==> config.mk <==
export PLATFORM = asap7
export DESIGN_NAME = ws_frame_scheduler
export DESIGN_NICKNAME = d
export VERILOG_FILES = /design/src/rtl/ws_frame_scheduler.sv
export SDC_FILE = /design/constraint.sdc
export NUM_CORES = 1
export LEC_CHECK = 0
export ABC_AREA = 1
export BUFFER_PORTS_ARGS = -buffer_cell BUFx2_ASAP7_75t_R
export CORE_MARGIN = 1
export CORE_UTILIZATION = 50
export CORNER = TC
export CTS_BUF_LIST = BUFx8_ASAP7_75t_R
export DETAILED_ROUTE_END_ITERATION = 10
export PLACE_DENSITY = 0.77
export SETUP_SLACK_MARGIN = 30.0
export SYNTH_ARGS = -nofsm -noshare
export SYNTH_HDL_FRONTEND = slang
export SYNTH_SLANG_ARGS = --single-unit
==> constraint.sdc <==
# times in ps, capacitances in fF
create_clock -name clk -period 320 [get_ports clk]
set_clock_uncertainty 15 [all_clocks]
set_input_delay 80 -clock clk [delete_from_list [all_inputs] [get_ports clk]]
set_output_delay 80 -clock clk [all_outputs]
set_load 0.5 [all_outputs]
==> src/rtl/ws_frame_scheduler.sv <==
// Frame scheduler for a WS281x-style LED strip: arbitrates two pixel sources, fetches/sends
// NUM_LEDS pixels, then holds the latch gap. Define WS_SCHED_PENDING_EN to queue one busy frame_start.
module ws_frame_scheduler #(
   parameter int NUM_LEDS     = 50,
   parameter int LATCH_CYCLES = 1500
) (
   input  logic        clk,
   input  logic        reset,
   input  logic        frame_start,
   input  logic        a_req,
   input  logic        b_req,
   output logic        a_gnt,
   output logic        b_gnt,
   input  logic [23:0] a_rgb,
   input  logic [23:0] b_rgb,
   output logic [7:0]  led_addr,
   output logic        pix_valid,
   output logic [23:0] pix_rgb,
   input  logic        pix_ready,
   output logic        latch,
   output logic        busy,
   output logic        frame_done
);

   localparam int         CW       = (LATCH_CYCLES > 2) ? $clog2(LATCH_CYCLES) : 1;
   localparam logic [7:0] LAST_PIX = 8'(NUM_LEDS - 1);
   localparam logic [CW-1:0] LAST_CNT = CW'(LATCH_CYCLES - 1);

   typedef enum logic [1:0] {S_IDLE, S_FETCH, S_SEND, S_LATCH} state_t;

   state_t        state, state_nxt;
   logic [CW-1:0] cnt;
   logic          prev_a;   // previous frame went to A; steers the next tie to B
   logic          pend;
   logic          start;
   logic          pick_b;
   logic          cnt_end;

   assign start   = (frame_start | pend) & (a_req | b_req);
   assign pick_b  = b_req & (~a_req | prev_a);
   assign cnt_end = (cnt == LAST_CNT);

`ifdef WS_SCHED_PENDING_EN
   // one-deep memory of a start request seen while busy; consumed on the first IDLE cycle
   always_ff @(posedge clk) begin
      if (reset)                pend <= 1'b0;
      else if (state == S_IDLE) pend <= 1'b0;
      else if (frame_start)     pend <= 1'b1;
   end
`else
   assign pend = 1'b0;
`endif

   always_ff @(posedge clk) begin
      if (reset) state <= S_IDLE;
      else       state <= state_nxt;
   end

   always_comb begin
      state_nxt = state;
      case (state)
         S_IDLE:  if (start) state_nxt = S_FETCH;
         S_FETCH: state_nxt = S_SEND;
         S_SEND:  if (pix_ready) state_nxt = (led_addr == LAST_PIX) ? S_LATCH : S_FETCH;
         S_LATCH: if (cnt_end) state_nxt = S_IDLE;
         default: state_nxt = S_IDLE;
      endcase
   end

   always_comb begin
      busy       = (state != S_IDLE);
      latch      = (state == S_LATCH);
      frame_done = (state == S_LATCH) && cnt_end;
   end

   always_ff @(posedge clk) begin
      if (reset) begin
         a_gnt     <= 1'b0;
         b_gnt     <= 1'b0;
         prev_a    <= 1'b0;
         led_addr  <= 8'd0;
         pix_valid <= 1'b0;
         pix_rgb   <= 24'd0;
         cnt       <= '0;
      end else begin
         case (state)
            S_IDLE: if (start) begin
               a_gnt    <= ~pick_b;
               b_gnt    <= pick_b;
               prev_a   <= ~pick_b;
               led_addr <= 8'd0;
            end
            S_FETCH: begin
               pix_rgb   <= b_gnt ? b_rgb : a_rgb;
               pix_valid <= 1'b1;
            end
            S_SEND: if (pix_ready) begin
               pix_valid <= 1'b0;
               if (led_addr == LAST_PIX) begin
                  led_addr <= 8'd0;
                  cnt      <= '0;
               end else begin
                  led_addr <= led_addr + 8'd1;
               end
            end
            S_LATCH: begin
               if (cnt_end) begin
                  cnt   <= '0;
                  a_gnt <= 1'b0;
                  b_gnt <= 1'b0;
               end else begin
                  cnt <= cnt + CW'(1);
               end
            end
            default: ;
         endcase
      end
   end

endmodule

* Yosys cells after proc, flatten, opt, wreduce, memory -nomap -nowiden
Index checks and enable logic that the tools add are counted.
** Operators by class
- Bitwise gates (word level) :: 6
- Equality and inequality tests :: 9
- $add $sub $neg :: 2
- Multiplexer cells :: 21
- Reductions and logical operators :: 13
** Operator list (number)
- $mux 11 :: 3
- $mux 24 :: 1
- $mux 8 :: 3
- $pmux 11 s2 :: 1
- $pmux 8 s2 :: 1
- $reduce_and 3->1 :: 4
- $add 11x1->11 const B :: 1
- $eq 11x11->1 const B :: 1
- $reduce_bool 2->1 :: 5
- $add 8x1->8 const B :: 1
- $eq 8x6->1 const B :: 1
- $mux 2 :: 4
- $pmux 2 s4 :: 1
- $ne 2x2->1 const B :: 3
- $pmux 1 s2 :: 3
- $eq 2x2->1 const B :: 2
- $mux 1 :: 4
- $reduce_and 2->1 :: 2
- $and 1x1->1 :: 2
- $eq 2x1->1 const B :: 1
- $logic_not 2->1 :: 1
- $ne 2x1->1 const B :: 1
- $not 1->1 :: 2
- $or 1x1->1 :: 2
- $logic_and 1x1->1 :: 1
** Storage, ports and cells
- Word-level logic and storage cells :: 59
- Flip-flop bits (word level) :: 49
- Input port bits :: 54

* Depth between registers and ports, before layout
Gate-level depths: netlist of run 1.
- Word-level depth :: 6
- Mapped depth :: 8

* Worst setup path after synthesis of run 1
No wires, ideal clock.
- Path type :: register to output
- Start point :: register cnt[0]
- End point :: output frame_done
- Required time :: 225.0 ps
- Buffers on the path :: 0
- Cell stages (with the launch flop) :: 6
- Path slack :: 53.2 ps
- Arrival time :: 171.8 ps
- Path through :: DFFHQNx1 -> NOR2x2 -> NAND2x1 -> INVx1 -> NAND3x1 -> NOR2x1
** Between the ends
- Cells in the longest elaborated chain, start to end :: 2
** RTL lines
- start, declared :: RTL line 32 : logic [CW-1:0] cnt;
- start signal, assigned :: RTL line 112 : cnt <= cnt + CW'(1);
- $eq 11x11->1 :: RTL line 41 : assign cnt_end = (cnt == LAST_CNT);
- $logic_and 1x1->1 :: RTL line 73 : frame_done = (state == S_LATCH) && cnt_end;
- end, declared :: RTL line 22 : output logic frame_done
No other way between the ends.

* Worst setup path after layout of run 1
Same ends and word-level chain as after synthesis.

==> impl_metrics.ini, run 1 <==
[outcome]
status = completed

[power_and_ir_drop]
pwr-share-comb = 0.236
switching_share = 0.265
leakagePower_uw = 0.0501
ir_drop_uv = 2690
power.switching_uw = 114
p_total_uw = 431
seq_power_share = 0.471
power_density_nw_per_um2 = 8110
p_int_uw = 317
p_clk_frac = 0.293

[layout]
nets = 527
antenna_cells = 0
drive_above_1_share = 0.348
area_growth_pct = 26.6

[clock_tree]
clock_latency_ps = 49
cts.clk_slew.worst_paths_ps = 18
htreeDepth = 2
tritoncts = done
hold_buffers = 0
numCtsBuffers = 5
cts_buffer_depth = 2
cts_root_buf = BUFx8
clock_sinks = 49

[synthesis]
synth_area_per_cell_um2 = 0.116
ys_top_cells_by_count = AO21x1, INVx1, DFFHQNx1
synth_top_area_frac = 0.340
syn_inst = 363
synth.area.top_cells = DFFHQNx1, AO21x1, AOI21x1
yosysMostFrequentCell = AO21x1
synth-seq-cells = 49
synth_area_leader_cell = DFFHQNx1
synth_area_um2 = 42.0
ys_seq_area_frac = 0.340
yosysWarnings = 1
synth_fp_nets = 417
synth.distinct_cells = 25
synthArstFlopShare = 0
ys.flop_type = DFFHQNx1

[min_path]
hold_path.class = flip-flop to flip-flop
hold_start = prev_a

[die]
rows = 33
coreArea_um2 = 81.3
die_area_um2 = 125
pin_count = 92
initial_core_util = 0.516
chipWidth_um = 11.2
die_y_um = 11.2

[worst_setup_path]
required_ps = 225
start_kind = flip-flop
crit_start = cnt[0]
r2r_start = cnt[0]
path_max_fanout = 2
worstSetupEndpointType = primary output
cp.arrival_ps = 215
crit_type = flip-flop to primary output

[drt]
totalWireLength_um = 892
vias = 3413
m3_length_um = 401
drt-initial-drc-count = 80
drtPass1Iterations = 3
vias_per_cell = 6.32
wl_per_cell_um = 1.65
wl_m2_um = 327
drcViolationCount = 0
wl_m4_um = 124
drtAntennaViolNets = 0

[sta]
max_slew_margin = 0.667
rsz0062_at_grt = yes
layout_setup_ws_ps = 10.4
slew_viol_final = 0
setup_viol = 0
tightest_slew_ps = 107
setup-tns-final_ps = 0
fmaxAchievable_mhz = 3230
min_period_ps = 310
post-route-period-util = 0.967
finalHoldViolCount = 0

[global_route]
grt_start_max_net_pins = 30
grt.total_usage = 0.0884
grt_overflow = 0
first_global_vias = 3320
grt_pass1_wl_mm = 1.45

[job]
cap_violations = 0

[placement]
place_ws_ps = 34.8
port_buffers = 91
place.gp.congestion = 0.516
dp_hpwl_um = 673
==> routing by layer <==
metal / vias up / part of all wire / track usage
M2: 1750 / 0.37 / 0.200
M3: 230 / 0.45 / 0.172
M6: 0 / 0 / 0
M7: - / 0 / 0
M1: 1393 / - / -
M4: 40 / 0.14 / 0.0305
M5: 0 / 0.043 / 0.0283
==> cells by family (layout without fill, tap and decap cells) <==
group | after synthesis | after routing | synth area share
compound gates | 117 | 117 | 0.273
flops | 49 | 49 | 0.340
xor+xnor | 6 | 6 | 0.0229
simple gates | 112 | 112 | 0.263
buf+inv | 79 | 190 | 0.101
==> per-stage QoR <==
stage | util | hold WS [ps] | std cells | area (µm²)
after floorplan | - | 36.1 | 363 | 42.0
after global placement | 0.615 | 37.8 | 512 | 50.0
after detailed placement | 0.615 | 38.4 | 512 | 50.0
after CTS | 0.646 | 38.4 | 533 | 52.5
after global routing | 0.654 | 39.5 | 540 | 53.1
final | 0.654 | 38.1 | 540 | 53.1
==> layout make-up <==
type / count / area, µm²
clock buffer: 6 / 1.05
clock inverter: 2 / 0.117
fill: 451 / 28.2
inverter: 59 / 2.71
multi-input combinational: 235 / 23.6
sequential: 49 / 14.3
tap: 66 / 1.92
timing repair buffer: 123 / 9.45
==> worst max-delay path, cell delays in order, from the launching register on <==
cell and delay (ps):
DFFHQNx1 64, NOR2x2 19, NAND2x2 15, INVx2 12
NAND3x1 21, NOR2x1 13, BUFx3 19
==> flip-flops by register name (all words and copies together) (netlist names) <==
signal	cells
pix_rgb	24
pix_valid	1
state	2
led_addr	8
a_gnt	1
cnt	11
b_gnt	1
prev_a	1
==> timing repair <==
action,CTS,global route
pin swaps,2,2
resized for setup,7,0
setup buffers,13,7
setup endpoints to repair,2,7
==> placed cells by master, fill, tap and decap left out, types with 5 or more instances in the layout <==
master,count
AND2x2,7
AND3x1,29
AO21x1,75
AOI21x1,22
BUFx2,90
BUFx3,33
BUFx8,6
DFFHQNx1,47
INVx1,54
NAND2x1,27
NAND3x1,9
NOR2x1,24
OA21x2,5
OAI21x1,14
XOR2x2,6
==> path summary, 6_finish.rpt <==
kind	to	slack, ps	cells after the start
worst max-delay path	frame_done	10	6
worst min-delay path	prev_a	38	1
worst max register to register	cnt[8]	48	8
worst min register to register	prev_a	38	1
==> power by group through the flow <==
stage	Sequential (µW)	Combinational, µW	Clock [µW]
finish	203	102	126
global route	203	107	133
CTS	204	100	128
detailed placement	210	99.9	0
global placement	210	99.2	0
floorplan	209	72.5	0
(Power assumes the default switching activity.)
==> run 2: changes to the inputs <==
Settings changed: BUFFER_PORTS_ARGS -buffer_cell BUFx2_ASAP7_75t_R to -buffer_cell BUFx4_ASAP7_75t_R, REMOVE_ABC_BUFFERS from default to 1.
==> run 2 against run 1 <==
Compared with the run above: worst hold slack better by 2.5 ps; fmax is 0.54% higher; via count is 0.56% lower; core utilization is 2.6 points higher; combinational power is 13% higher; worst setup slack better by 1.7 ps; critical path type unchanged.
==> impl_metrics.ini, run 2 (synthesis results as in run 1) <==
[drt]
totalWireLength_um = 933
vias = 3394
drt-initial-drc-count = 69
wl_m2_um = 360
wl_per_cell_um = 1.74
vias_per_cell = 6.33
wl_m4_um = 103
drtAntennaViolNets = 0
m3_length_um = 436
drtPass1Iterations = 3
drcViolationCount = 0

[power_and_ir_drop]
ir_drop_uv = 3380
leakagePower_uw = 0.0549
power_density_nw_per_um2 = 7880

[min_path]
hold_start = prev_a
whs_path_depth = 1
holdPathEnd = prev_a
hold_path.class = flip-flop to flip-flop

[worst_setup_path]
crit_cells = 6
cp.arrival_ps = 213
critPathMaxStageDelay_ps = 64
r2r_slack_ps = 37
r2r.worst_path.cells = 8
crit_type = flip-flop to primary output
cpMaxStageDelayCell = DFFHQNx1
worstSetupEndpointType = primary output
critical_path.top_delay_family = simple AND/OR/NAND/NOR gates
r2r_start = state[1]
required_ps = 225
r2r-end = pix_rgb[17]
path_max_fanout = 2
crit_chain = NOR2x2 > NAND2x2 > INVx2 > NAND3x1 > NOR2x1 > BUFx4f
cp_num_buf_inv = 2
start_kind = flip-flop

[placement]
dp_cells = 511
place.gp.congestion = 0.502
dp_hpwl_um = 693
port_buffers = 91

[sta]
fmaxAchievable_mhz = 3250
setup-tns-final_ps = 0
post-route-period-util = 0.962
tightest_slew_ps = 107
setup_viol = 0
slew_viol_final = 0
min_period_ps = 308
rsz0062_at_grt = yes
max_slew_margin = 0.665
hold_ws_ps = 40.7
finalHoldViolCount = 0

[die]
coreArea_um2 = 81.3
pin_count = 92
chipWidth_um = 11.2
die_y_um = 11.2
initial_core_util = 0.516
rows = 33
die_area_um2 = 125

[global_route]
grt.total_usage = 0.0942
grt_overflow = 0
grt_pass1_wl_mm = 1.54
grt_start_max_net_pins = 30
first_global_vias = 3341

[layout]
area_growth_pct = 31.6
layout_common_cells = BUFx4, AO21x1, INVx1, DFFHQNx1, AND3x1
drive_above_1_share = 0.340
mostFrequentLayoutCell = BUFx4
largest_reg_flops = 24
nets = 523
utilization = 0.680
final_cells = 536
regMostFlops = pix_rgb
antenna_cells = 0
top_regs = pix_rgb x24, cnt x11, led_addr x8

[clock_tree]
clock_sinks = 49
numCtsBuffers = 5
htreeDepth = 2
hold_buffers = 0
clock_latency_ps = 49
cts_root_buf = BUFx8
tritoncts = done
cts_buffer_depth = 2
cts.clk_slew.worst_paths_ps = 18

[job]
cap_violations = 0

[outcome]
status = completed
## run 2: cell type report
class / instances / area, µm²
Sequential cell: 49 / 14.3
Timing Repair Buffer: 119 / 11.8
Fill cell: 481 / 26.1
Tap cell: 66 / 1.92
Clock buffer: 5 / 0.875
Inverter: 59 / 2.71
Clock inverter: 3 / 0.160
Multi-Input combinational cell: 235 / 23.5
## run 2: worst reg2reg max path: cells and delay by family (launching register included)
family | cells | stage delay, ps
buffers and inverters | 4 | 95
DFF | 1 | 72
AOI/OAI and AO/OA | 2 | 49
and+or+nand+nor | 2 | 40
## run 2: where the power goes
part	total, µW	internal [µW]	switching [µW]
clock network	117	55.7	61.5
registers	203	198	4.63
logic	115	65.4	49.7
## run 2: worst max-delay path by stage
| stage | end | start | slack, ps |
|---|---|---|---|
| 3_5_place_dp | cnt[6] | state[0] | 33 |
| 4_1_cts | frame_done | cnt[1] | 9 |
| 6_report | frame_done | cnt[1] | 12 |
| 5_1_grt | frame_done | cnt[1] | -0.1 |
| 2_1_floorplan | pix_rgb[0] | state[1] | -34 |
| 3_3_place_gp | cnt[6] | state[0] | 35 |
## run 2: layer usage
| metal | share of wire | track usage | up-vias |
|---|---|---|---|
| M6 | 0 | 0 | 0 |
| M3 | 0.47 | 0.189 | 200 |
| M2 | 0.39 | 0.216 | 1771 |
| M1 | - | - | 1385 |
| M5 | 0.034 | 0.0249 | 0 |
| M4 | 0.11 | 0.0276 | 38 |
| M7 | 0 | 0 | - |
## run 2: what timing repair did
item / in CTS / in global routing
setup buffers: 10 / 7
gates resized for setup: 6 / 0
pin swaps: 2 / 2
setup endpoints to repair: 3 / 5
## run 2: stage by stage
stage | total power [µW] | area, µm² | setup slack, ps
floorplan | 275 | 40.4 | -34.0
CTS | 434 | 54.6 | 9.02
finish | 435 | 55.3 | 12.1
global route | 447 | 55.3 | -0.118
detailed placement | 323 | 52.6 | 32.8
global placement | 322 | 52.6 | 34.7
